--- src/rtl/risc_vector_boot_loader.sv ---
// risc_vector_boot_loader
// Preload engine for the risc_vector core. Parses a framed byte stream
// (HDR, CNT, ADDR, data bytes MSB first, CHK) and turns it into one-hot
// word writes on NUM_MEMS memory ports. The core is held in reset until an
// end-of-load marker (HDR = 8'hFF) is seen; a bad header or checksum parks
// the engine in a sticky error state with the core still in reset.

module risc_vector_boot_loader #(
    parameter int MEM_DATA_WIDTH = 16,
    parameter int MEM_ADDR_WIDTH = 5,
    parameter int NUM_MEMS       = 3
) (
    input  logic                      Clk_i,
    input  logic                      Rst_n_i,
    input  logic                      Load_valid_i,
    input  logic [7:0]                Load_data_i,
    output logic                      Load_ready_o,
    output logic [NUM_MEMS-1:0]       Mem_we_o,
    output logic [MEM_ADDR_WIDTH-1:0] Mem_addr_o,
    output logic [MEM_DATA_WIDTH-1:0] Mem_wdata_o,
    output logic                      Core_rst_n_o,
    output logic                      Done_o,
    output logic                      Err_o
);

    localparam int BPW = MEM_DATA_WIDTH / 8;

    typedef enum logic [2:0] {
        ST_HDR,
        ST_CNT,
        ST_ADDR,
        ST_DATA,
        ST_CHK,
        ST_DONE,
        ST_ERR
    } state_e;

    state_e                      state_q;
    logic [2:0]                  sel_q;
    logic [7:0]                  cnt_q;
    logic [MEM_ADDR_WIDTH-1:0]   addr_q;
    logic [MEM_DATA_WIDTH-1:0]   word_q;
    logic [7:0]                  byteIdx_q;
    logic [7:0]                  chk_q;
    logic [NUM_MEMS-1:0]         we_q;
    logic [MEM_ADDR_WIDTH-1:0]   memAddr_q;
    logic [MEM_DATA_WIDTH-1:0]   wdata_q;
    logic                        ready_q;
    logic                        coreRstN_q;
    logic                        done_q;
    logic                        err_q;

    logic                        accept;
    logic [MEM_DATA_WIDTH-1:0]   word_d;
    logic [7:0]                  chk_d;
    logic [NUM_MEMS-1:0]         selHot;

    assign accept = Load_valid_i & ready_q;

    // Next word value (incoming byte shifted in at the bottom) and running checksum.
    always_comb begin
        word_d = (word_q << 8) | MEM_DATA_WIDTH'(Load_data_i);
        chk_d  = chk_q ^ Load_data_i;
    end

    // One-hot write strobe pattern for the memory selected by the current frame.
    always_comb begin
        selHot = '0;
        for (int m = 0; m < NUM_MEMS; m++) begin
            if (int'(sel_q) == m) begin
                selHot[m] = 1'b1;
            end
        end
    end

    // Frame parser: advances one step per accepted byte and registers all outputs.
    always_ff @(posedge Clk_i or negedge Rst_n_i) begin
        if (!Rst_n_i) begin
            state_q    <= ST_HDR;
            sel_q      <= '0;
            cnt_q      <= '0;
            addr_q     <= '0;
            word_q     <= '0;
            byteIdx_q  <= '0;
            chk_q      <= '0;
            we_q       <= '0;
            memAddr_q  <= '0;
            wdata_q    <= '0;
            ready_q    <= 1'b1;
            coreRstN_q <= 1'b0;
            done_q     <= 1'b0;
            err_q      <= 1'b0;
        end else begin
            we_q <= '0;
            if (accept) begin
                case (state_q)
                    ST_HDR: begin
                        if (Load_data_i == 8'hFF) begin
                            state_q    <= ST_DONE;
                            done_q     <= 1'b1;
                            coreRstN_q <= 1'b1;
                            ready_q    <= 1'b0;
                        end else if (Load_data_i >= 8'(NUM_MEMS)) begin
                            state_q <= ST_ERR;
                            err_q   <= 1'b1;
                            ready_q <= 1'b0;
                        end else begin
                            sel_q   <= Load_data_i[2:0];
                            chk_q   <= Load_data_i;
                            state_q <= ST_CNT;
                        end
                    end
                    ST_CNT: begin
                        cnt_q   <= Load_data_i;
                        chk_q   <= chk_d;
                        state_q <= ST_ADDR;
                    end
                    ST_ADDR: begin
                        addr_q    <= Load_data_i[MEM_ADDR_WIDTH-1:0];
                        chk_q     <= chk_d;
                        byteIdx_q <= '0;
                        word_q    <= '0;
                        state_q   <= ST_DATA;
                    end
                    ST_DATA: begin
                        chk_q  <= chk_d;
                        word_q <= word_d;
                        if (byteIdx_q == 8'(BPW - 1)) begin
                            byteIdx_q <= '0;
                            we_q      <= selHot;
                            memAddr_q <= addr_q;
                            wdata_q   <= word_d;
                            addr_q    <= addr_q + MEM_ADDR_WIDTH'(1);
                            if (cnt_q == 8'd0) begin
                                state_q <= ST_CHK;
                            end else begin
                                cnt_q <= cnt_q - 8'd1;
                            end
                        end else begin
                            byteIdx_q <= byteIdx_q + 8'd1;
                        end
                    end
                    ST_CHK: begin
                        if (Load_data_i == chk_q) begin
                            state_q <= ST_HDR;
                        end else begin
                            state_q <= ST_ERR;
                            err_q   <= 1'b1;
                            ready_q <= 1'b0;
                        end
                    end
                    default: begin
                    end
                endcase
            end
        end
    end

    assign Load_ready_o = ready_q;
    assign Mem_we_o     = we_q;
    assign Mem_addr_o   = memAddr_q;
    assign Mem_wdata_o  = wdata_q;
    assign Core_rst_n_o = coreRstN_q;
    assign Done_o       = done_q;
    assign Err_o        = err_q;

endmodule

--- config.mk ---
export PLATFORM = ihp-sg13g2
export DESIGN_NAME = risc_vector_boot_loader
export DESIGN_NICKNAME = d
export VERILOG_FILES = /design/src/rtl/risc_vector_boot_loader.sv
export SDC_FILE = /design/constraint.sdc
export NUM_CORES = 1
export LEC_CHECK = 0
export BUFFER_PORTS_ARGS = -buffer_cell sg13g2_buf_2
export CAP_MARGIN = 10
export CORE_MARGIN = 20
export CORE_UTILIZATION = 55
export CTS_CLUSTER_SIZE = 7
export DETAILED_ROUTE_END_ITERATION = 12
export PLACE_DENSITY_LB_ADDON = 0.3
export REMOVE_ABC_BUFFERS = 1
export SLEW_MARGIN = 10
export SYNTH_ARGS = -nofsm -noshare
export SYNTH_HDL_FRONTEND = slang
export SYNTH_SLANG_ARGS = --single-unit
--- constraint.sdc ---
create_clock -name Clk_i -period 1.4 [get_ports Clk_i]
set_clock_uncertainty 0.05 [all_clocks]
set_input_delay 0.07 -clock Clk_i [delete_from_list [all_inputs] [get_ports Clk_i]]
set_output_delay 0.07 -clock Clk_i [all_outputs]
set_load 0.005 [all_outputs]
Word level (Yosys, flattened, before mapping) --
Cells that the tools add are included.
Operators by class: $add $sub $neg 3, magnitude comparators 1, equality and inequality tests 17, muxes and demuxes 31, bitwise operators 5, reductions and logical operators 19
Operators by type and width (count):
- $pmux 8 s2 | 4
- $mux 8 | 5
- $mux 3 | 8
- $reduce_and 4->1 | 5
- $or 16x8->16 | 1
- $pmux 3 s5 | 1
- $ne 2x2->1 const B | 7
- $pmux 5 s2 | 1
- $eq 3x2->1 const B | 3
- $mux 1 | 9
- $reduce_and 3->1 | 3
- $add 8x1->8 const B | 1
- $eq 8x1->1 const B | 1
- $eq 8x8->1 | 1
- $eq 8x8->1 const B | 1
- $ge 8x2->1 const B | 1
- $logic_not 8->1 | 1
- $reduce_bool 2->1 | 4
- $sub 8x1->8 const B | 1
- $xor 8x8->8 | 1
- $eq 3x3->1 const B | 2
- $logic_not 3->1 | 2
- $add 5x1->5 const B | 1
- $mux 5 | 1
- other kinds (9) | 11
Storage, ports and cells: flip-flop bits (word level) 70

Longest topological paths before layout --
Gate-level depths: netlist of run 1.
word-level depth 5, gate-level depth with buffers 8, gate-level depth less buffers 5

Worst setup path after synthesis of run 1 --
Ideal clock, no wire load.
kind reg-to-reg, from register byteIdx_q[5], to register cnt_q[4], arrival 1.046 ns, data required time 1.222 ns, path slack 0.177 ns, stages on the path, launching flop included 8, period minus slack after synthesis 1.223 ns, cells stage by stage dfrbpq_1 > nor4_2 > nand3_1 > a221oi_1 > buf_2 > buf_4 > o21ai_1 > a22oi_1
On the way: longest elaborated chain between the ends 3
Ends and longest elaborated chain:
- start: declaration | RTL line 43 | logic [7:0] byteIdx_q;
- start signal: assignment | RTL line 140 | byteIdx_q <= byteIdx_q + 8'd1;
- $eq 8x1->1 | RTL line 128 | if (byteIdx_q == 8'(BPW - 1)) begin
- $ne 2x2->1 (no line)
- $reduce_and 4->1 (no line)
- end signal: assignment | RTL line 114 | cnt_q <= Load_data_i;
- end signal: assignment | RTL line 137 | cnt_q <= cnt_q - 8'd1;
- end: declaration | RTL line 40 | logic [7:0] cnt_q;
Every way passes these cells. A chain may end at the register's enable or synchronous reset.

Worst setup path in the final report of run 1 --
from register byteIdx_q[4], to register wdata_q[0] (netlist: Mem_wdata_o[0])
On the way: longest elaborated chain between the ends 2
Ends and longest elaborated chain:
- $eq 8x1->1 | RTL line 128
- $reduce_and 3->1 (no line)
- end signal: assignment | RTL line 132 | wdata_q <= word_d;
- end: declaration | RTL line 47 | logic [MEM_DATA_WIDTH-1:0] wdata_q;
Every way passes these cells.

==> run summary, run 1 <==
The synthesized netlist occupies a cell area of 0.00653 mm^2. The synthesized design spends more area on one cell type than any other, namely sg13g2_dfrbpq_1. The initialized floorplan defines 28 standard-cell rows. STA classifies the critical path endpoint as a flop.

The clock-pin slew on the worst setup and hold paths was 0.03 ns. The die boundary height was 149 um. Start-to-end type of the worst setup path: flop to flop. The final reports fail on max-fanout violations. The share of synthesized area in the top cell type comes to 52.5%. Entering global routing, the biggest net connects 17 pins. Family of cells with the greatest summed delay on the critical path: simple AND/OR/NAND/NOR gates. The flow ran to the end, but the final reports show violations.

In this run the standard cell core region covers 0.0115 mm^2. The die covers 0.0222 mm^2. Buffers inserted during clock tree synthesis total 17. STA puts the critical path data required time at 1.56 ns.

Measured against the total synthesized area, the mux share comes to 7.80%. After detailed routing, the Metal4 layer carries 697 um of wire. For this run, the detailed router's first-pass iteration total came to 4. Averaged over all synthesized cells, the footprint is 17.9 um^2. For the pin with the worst max-slew slack, the measured transition is 0.290 ns. The tools report the global-route wire length before repair as 19.1 mm. Data on the critical path arrives at its endpoint at 1.53 ns. The worst hold path belongs to the class primary input to async pin. For the first-iteration detailed-routing DRC count, the log shows 255. After detailed routing, the average wire length per cell comes to 26.3 um. For this run, the number of standard cells in the final layout without fillers is 467. Most frequently used cell type in the post-synthesis netlist: sg13g2_dfrbpq_1.

Root buffer cell: sg13g2_buf_4. STA classifies the critical path startpoint as a flop. In the routed layout, each cell is associated on average with a via count of 6.57. Sequential cells were found to cover 52.5% of the synthesized design area. After synthesis the netlist holds a flip-flop and latch count of 70.

The wire length after detailed routing came out at 12.3 mm. The total overflow left after global routing is 0. The width of the die came out at 149 um. The filler cells instantiated in the layout total 556.

For this design the top-level I/O count stands at 39. The total via count in the routed design came out at 3066. Number of max-fanout violations in the final report: 1. The final critical path takes up 98.0% of the cycle.

The final weighted congestion of routability-driven global placement is 0.476. The count of final hold-check violations was 0. After detailed routing, the Metal3 layer carries 5.02 mm of wire.

After detailed routing, the wire length on Metal2 is 6.57 mm. The main flop type after synthesis was sg13g2_dfrbpq_1. The longest clock path from root to sink contains 2 buffers. The logs give 0.33 ns for the clock network latency to the later pin of the worst-skew pair and 4 for the H-tree level count.

Across the placement rows, the number of tap cells is 0. The slowest stage of the critical path belongs to the cell sg13g2_dfrbpq_1. Walking the worst path, the cells encountered are nor4_2 > nand3_1 > buf_1 > or2_2 > buf_4 > mux2_1. The run gives 0 as the number of max-cap violations. The dominant combinational cell family by area after synthesis is simple AND/OR/NAND/NOR gates.

The synthesized netlist devotes 2.00% of its cell area to XOR and XNOR gates. From synthesis to final layout, the design area changed by 15.8%. Ranked by instance count, the synthesized netlist is headed by sg13g2_dfrbpq_1 (70), sg13g2_inv_1 (34), sg13g2_o21ai_1 (33). Top fanout value on the critical path: 8.

The number of antenna cells inserted was 0; the count of input and output buffers was 38. The buffer and inverter count on the worst path works out to 2. The share of post-route cells with drive strength above 1 came out at 15.6%. Headroom to the max-slew limit came out at 88.4%. The startpoint identified for the worst register-to-register timing path is byteIdx_q[4]. Once placement completed, the tool counted placed cells totaling 430. Global routing used 7.74% of the available tracks. The initial antenna violation count was 0. The run gives 8.89 mm as the sum of net half-perimeters after detailed placement. By area the synthesized netlist is led by sg13g2_dfrbpq_1 (52%), sg13g2_mux2_1 (7.5%), sg13g2_o21ai_1 (4.6%). The timing startpoint of the critical path was byteIdx_q[4]. The number of synthesis warnings was 1; the number of max-slew violations in the final report was 0. The clock drives 70 sinks. The run gives 0 as the count of endpoints failing setup in the final report.

In this run the power density over the cells is 642 mW/mm^2. The largest stage delay on the critical path works out to 0.21 ns. The share of the synthesized area in compound gates (AO/OA/AOI/OAI) came out at 12.7%. TritonCTS built the clock tree.

For this design the static power due to leakage is 293 nW. For this run, design rule violations remaining after detail routing come to 0. The minimum clock period after layout was 1.37 ns. The via count of the first global-routing pass is 2949. In this run, distinct cell masters in the synthesized netlist total 30. IR analysis of the VDD net gives a maximum drop of 8020 uV.

For this run, the post-layout net count is 470. The synthesized-area fraction occupied by and/or/nand/nor cells is 17.0%, and the fmax is 729 MHz. For the cell count after synthesis, the log shows 364.

Once the floorplan was initialized, standard cells occupied 56.9% of the core. In this run the remaining antenna-violating nets after routing total 0. Total power for the finished layout comes to 4.86 mW.
[per-layer routing]
metal | GRT usage (%) | vias to the layer above | share of wire [%]
Metal3 | 10.9 | 117 | 41
Metal2 | 21.4 | 1421 | 53
Metal4 | 0 | 2 | 5.7
Metal1 | - | 1526 | -
Metal5 | 0 | - | 0.089
[report_power, final]
group | internal, mW | switching (mW)
Combinational | 0.204 | 0.222
Clock | 0.881 | 0.559
Sequential | 2.88 | 0.115
[stage by stage]
step | hold slack [ns] | setup WS, ns | cell area (um^2) | setup TNS [ns] | utilization [%]
after floorplan | 0.117 | -0.135 | 6190 | -1.31 | -
after global placement | 0.218 | 0.0943 | 6950 | 0 | 60.5
after detailed placement | 0.225 | 0.0491 | 6950 | 0 | 60.5
after CTS | 0.0828 | 0.0138 | 7540 | 0 | 65.7
after global routing | 0.0815 | -0.0112 | 7560 | -0.0464 | 65.9
final | 0.0680 | 0.0287 | 7560 | 0 | 65.9
[cells by family (layout without fill, tap and decap cells)]
logic type      count (synthesis)  after routing
mux                            28             28
simple gates                  117            117
xor+xnor                        9              9
buf+inv                        59            162
compound gates                 81             81
flops                          70             70
[cell type report]
cell class | count | area [um^2] | share of cell area [%]
inverters | 34 | 185 | 2.45
multi-input cells | 235 | 2590 | 34.2
flip-flops and latches | 70 | 3430 | 45.3
clock buffers | 17 | 392 | 5.18
repair buffers | 101 | 916 | 12.1
clock inverters | 10 | 54.4 | 0.720
[path summary, 6_finish.rpt]
kind                                   end  slack [ns]  cells after the start
max                         Mem_wdata_o[0]        0.03                      6
min                           byteIdx_q[5]        0.07                      2
min in group Clk_i                   Err_o        0.24                      1
min reg2reg                          Err_o        0.24                      1
max in group asynchronous  Mem_wdata_o[11]        0.87                      3
max reg2reg                 Mem_wdata_o[0]        0.03                      6
[sequential cells by signal, summed over array words and instances (netlist names)]
name	count
cnt_q	8
Mem_we_o	3
addr_q	5
byteIdx_q	8
Err_o	1
Mem_addr_o	5
Mem_wdata_o	16
chk_q	8
Done_o	1
state_q	3
Load_ready_o	1
word_q	8
sel_q	3
[placed cells by master, fill, tap and decap left out, types with 5 or more instances in the layout]
| cell type | netlist | routed |
|---|---|---|
| sg13g2_o21ai_1 | 33 | 33 |
| sg13g2_nand3_1 | 22 | 22 |
| sg13g2_dfrbpq_1 | 70 | 70 |
| sg13g2_inv_1 | 34 | 44 |
| sg13g2_a21oi_1 | 22 | 21 |
| sg13g2_nand4_1 | 7 | 7 |
| sg13g2_nor4_1 | 5 | 5 |
| sg13g2_nand2b_1 | 7 | 7 |
| sg13g2_xor2_1 | 9 | 9 |
| sg13g2_mux2_1 | 27 | 27 |
| sg13g2_nor3_1 | 10 | 10 |
| sg13g2_buf_8 | 7 | 16 |
| sg13g2_buf_1 | 9 | 45 |
| sg13g2_dlygate4sd3_1 | 0 | 9 |
| sg13g2_nor2_1 | 12 | 12 |
| sg13g2_and2_1 | 13 | 13 |
| sg13g2_buf_2 | 4 | 44 |
| sg13g2_a221oi_1 | 11 | 11 |
| sg13g2_a22oi_1 | 11 | 11 |
| sg13g2_nand2_1 | 19 | 19 |
[repair_timing]
| action | in CTS | in global routing |
|---|---|---|
| hold buffers | 9 | 0 |
| setup buffers | 0 | 1 |
| resized for setup | 0 | 5 |
| endpoints found under the hold margin | 13 | 0 |
| endpoints found under the setup margin | 0 | 26 |
Power figures use the tool's default switching activity.
==> inputs of run 2 (changes only) <==
- CORE_UTILIZATION: 55 -> 53
- CTS_CLUSTER_DIAMETER: not set -> 100
- clock period: 1.4 -> 1.2 ns (I/O delays scaled with it)
==> run summary, run 2 (synthesized netlist as in run 1, its figures left out) <==
The areal power density over the cells was 711 mW/mm^2 (+11%); the number of max-cap violations was 0 (unchanged). The pin count of the biggest net entering global routing was 17 (unchanged); the cell count after placement was 455 (+5.8%). The sum of net half-perimeters after detailed placement was 8.94 mm (+0.56%); the Metal2 demand-to-capacity share in global routing was 19.3% (-2.1 points). The logs give 7400 uV (-7.8%) for the peak supply drop and 55.9% (-0.99 points) for the starting utilization of the core area.

The logs give 4 (unchanged) for the H-tree level count and 7.68% (-0.059 points) for the overall track demand over capacity in global routing. The worst setup path is of the flop to flop kind. Critical path startpoint category: a flop.

Per-cell via count in the routed design: 6.27 (-4.5%). In the layout the commonest cells are sg13g2_dfrbpq_1 (68), sg13g2_buf_2 (58), sg13g2_buf_1 (54). The relative area change from synthesis to final layout came out at 23.3%. The run gives 233 (-8.6%) as the first-iteration detailed-routing DRC count. The number of antenna cells inserted was 0 (unchanged); the final cell count without fillers was 499 (+6.9%). The final-layout worst hold slack is 0.0504 ns (-0.0177 ns). The max-slew headroom at the worst pin was 90.4% (+2.0 points); the number of CTS-inserted buffers was 17 (unchanged). The minimum clock period after layout is 1.27 ns (-0.0966 ns). The root buffer cell was sg13g2_buf_4.

The worst setup path is captured at a flop. The fraction of power consumed by sequential logic came out at 60.3% (-1.3 points). The run gives 0 (unchanged) as the number of max-slew violations in the final report. The area of all placed cells without fillers is 0.00806 mm^2 (+6.5%), and the maximum number of buffers from clock root to sink is 2 (unchanged). The width of the die was 151 um (+1.4%); the Metal4 usage was 0.288% (+0.29 points).

The die outline area was 0.0228 mm^2 (+2.8%); the switching part of the total was 18.4% (-0.029 points). The transition time at the pin with the least slew margin came out at 0.240 ns (-0.0500 ns). The library cell used most frequently in the layout, excluding fill and tap cells, is sg13g2_dfrbpq_1. The via count of the first global-routing pass came out at 3078 (+4.4%). The number of DRC violations after detailed routing is 0 (unchanged), and the count of final hold-check violations is 0 (unchanged). The number of cell rows is 28 (unchanged). The logs give 288 nW (-1.8%) for the static leakage and 0 (unchanged) for the remaining number of nets flagged by the antenna check after routing. The post-placement worst setup slack came out at -0.0747 ns (-0.124 ns).

The average detailed-routed wire length per instance is 24.7 um (-6.1%). For the core footprint, the log shows 0.0117 mm^2 (+1.8%). The checks that failed: max-fanout violations, negative setup slack. The clock network latency to the later pin of the worst-skew pair is 0.33 ns (about the same).

The tools report the part of the total power dissipated in the clock network as 29.3% (-0.3 points). The least setup slack across all paths after layout was -0.0747 ns (-0.103 ns). The logs give 4.68 mW (+18%) for the internal power consumption and 0.483 (+1.4%) for the final weighted congestion of routability-driven global placement. The summed negative setup slack over all endpoints is -1.23 ns (-1.23 ns). The run finished, with violations left.

The clock-pin slew on the worst setup and hold paths was 0.03 ns (about the same). The logs give 39 (unchanged) for the count of boundary I/O pins and 0 (unchanged) for the total congestion overflow. The tools report the net switching component of the power as 1.05 mW (+18%). The tools report the initial antenna violation count as 0 (unchanged). Setup repair after global routing could not meet its margin everywhere. The share of power burned in combinational logic is 10.5% (+1.7 points).

The share of the clock period used by the worst path after layout came out at 106% (+8.3 points). Most utilized layer in the global route result: Metal2. The run gives 1.44 ns (-0.09 ns) as the endpoint arrival time on the critical path.

The count of input and output buffers is 38 (unchanged), and the top fanout value on the critical path is 8 (unchanged). The run gives 1 (unchanged) as the number of max-fanout violations in the final report. The tools report the fmax as 785 MHz (+7.6%). TritonCTS built the clock tree. The total via count in the routed design is 3130 (+2.1%).

The run gives 29 (+29) as the count of endpoints failing setup in the final report. The clock sink total is 70 (unchanged). The final layout net count is 502 (+6.8%), and the wire length after detailed routing is 12.3 mm (+0.37%). The number of iterations in the first detailed-routing pass is 4 (unchanged), and the endpoint required time on the critical path is 1.36 ns (-0.20 ns).

The tap cell instance count was 0 (unchanged); the share of post-route cells with drive strength above 1 was 21.4% (+5.8 points). The flip-flop count of the largest register, all copies and words added came out at 16 (unchanged). The die boundary height is 151 um (+1.4%).

The path category of the worst min-delay check is primary input to flop. The Metal3 track utilization from global routing is 12.0% (+1.1 points), and the global-route wire length before repair is 19.4 mm (+1.5%). The tools report the total placed instance area as 0.00720 mm^2 (+3.6%).
==> run 2: cell count changes in the layout (fill, tap and decap cells not counted), moves of 2 or more <==
| cell | delta |
|---|---|
| sg13g2_dlygate4sd3_1 | +3 |
| sg13g2_buf_8 | +8 |
| sg13g2_dfrbpq_1 | -2 |
| sg13g2_nor2_2 | +2 |
| sg13g2_nor4_1 | -5 |
| sg13g2_a21oi_2 | +3 |
| sg13g2_dfrbpq_2 | +2 |
| sg13g2_nor2_1 | -2 |
| sg13g2_nor4_2 | +5 |
| sg13g2_buf_1 | +9 |
| sg13g2_buf_4 | -2 |
| sg13g2_buf_2 | +14 |
| sg13g2_a21oi_1 | -3 |
==> run 2: per-stage QoR <==
step / utilization [%] / total power, mW
floorplan: - / 3.80
global placement: 61.6 / 4.00
detailed placement: 61.6 / 4.03
CTS: 67.5 / 5.74
global route: 69.0 / 5.94
finish: 69.0 / 5.73
==> run 2: routing by layer <==
layer,share of wire (%),wire length [um]
Metal3,43,5290
Metal2,53,6540
Metal5,0.073,9
Metal4,4.1,511
==> run 2: cell type report <==
class / count / area (um^2)
clock buffer: 17 / 392
clock inverter: 10 / 54.4
fill: 518 / 3630
inverter: 34 / 185
multi-input combinational: 235 / 2680
sequential: 70 / 3430
timing repair buffer: 133 / 1320
==> run 2: path summary, 6_finish.rpt <==
check,start,to,slack (ns),cells after the start
min,Load_data_i[2],chk_q[2],0.05,4
max,byteIdx_q[5],Mem_wdata_o[14],-0.07,6
min reg2reg,Err_o,Err_o,0.25,1
max in group asynchronous,Rst_n_i,addr_q[2],0.43,4
min in group asynchronous,Rst_n_i,Mem_wdata_o[1],0.27,2
max reg2reg,byteIdx_q[5],Mem_wdata_o[14],-0.07,6
==> run 2: timing repair <==
| action | 4_1_cts | 5_1_grt |
|---|---|---|
| endpoints found under the setup margin | 34 | 50 |
| hold buffers | 12 | 0 |
| pin swaps | 7 | 7 |
| endpoints found under the hold margin | 25 | 0 |
| setup buffers | 1 | 5 |
| gates resized for setup | 8 | 23 |
==> run 2: critical path, cell delays in order, from the launching register on <==
cell and delay (ns):
sg13g2_dfrbpq_2 0.19, sg13g2_nor4_2 0.15, sg13g2_nand3_1 0.17, sg13g2_buf_1 0.12, sg13g2_or2_2 0.21, sg13g2_buf_8 0.12
sg13g2_mux2_1 0.14
==> run 2: power groups by stage <==
stage,clock (mW),combinational [mW],sequential (mW)
6_report,1.68,0.600,3.46
5_1_grt,1.81,0.657,3.47
4_1_cts,1.71,0.584,3.45
3_5_place_dp,0,0.556,3.48
3_3_place_gp,0,0.537,3.47
2_1_floorplan,0,0.309,3.49
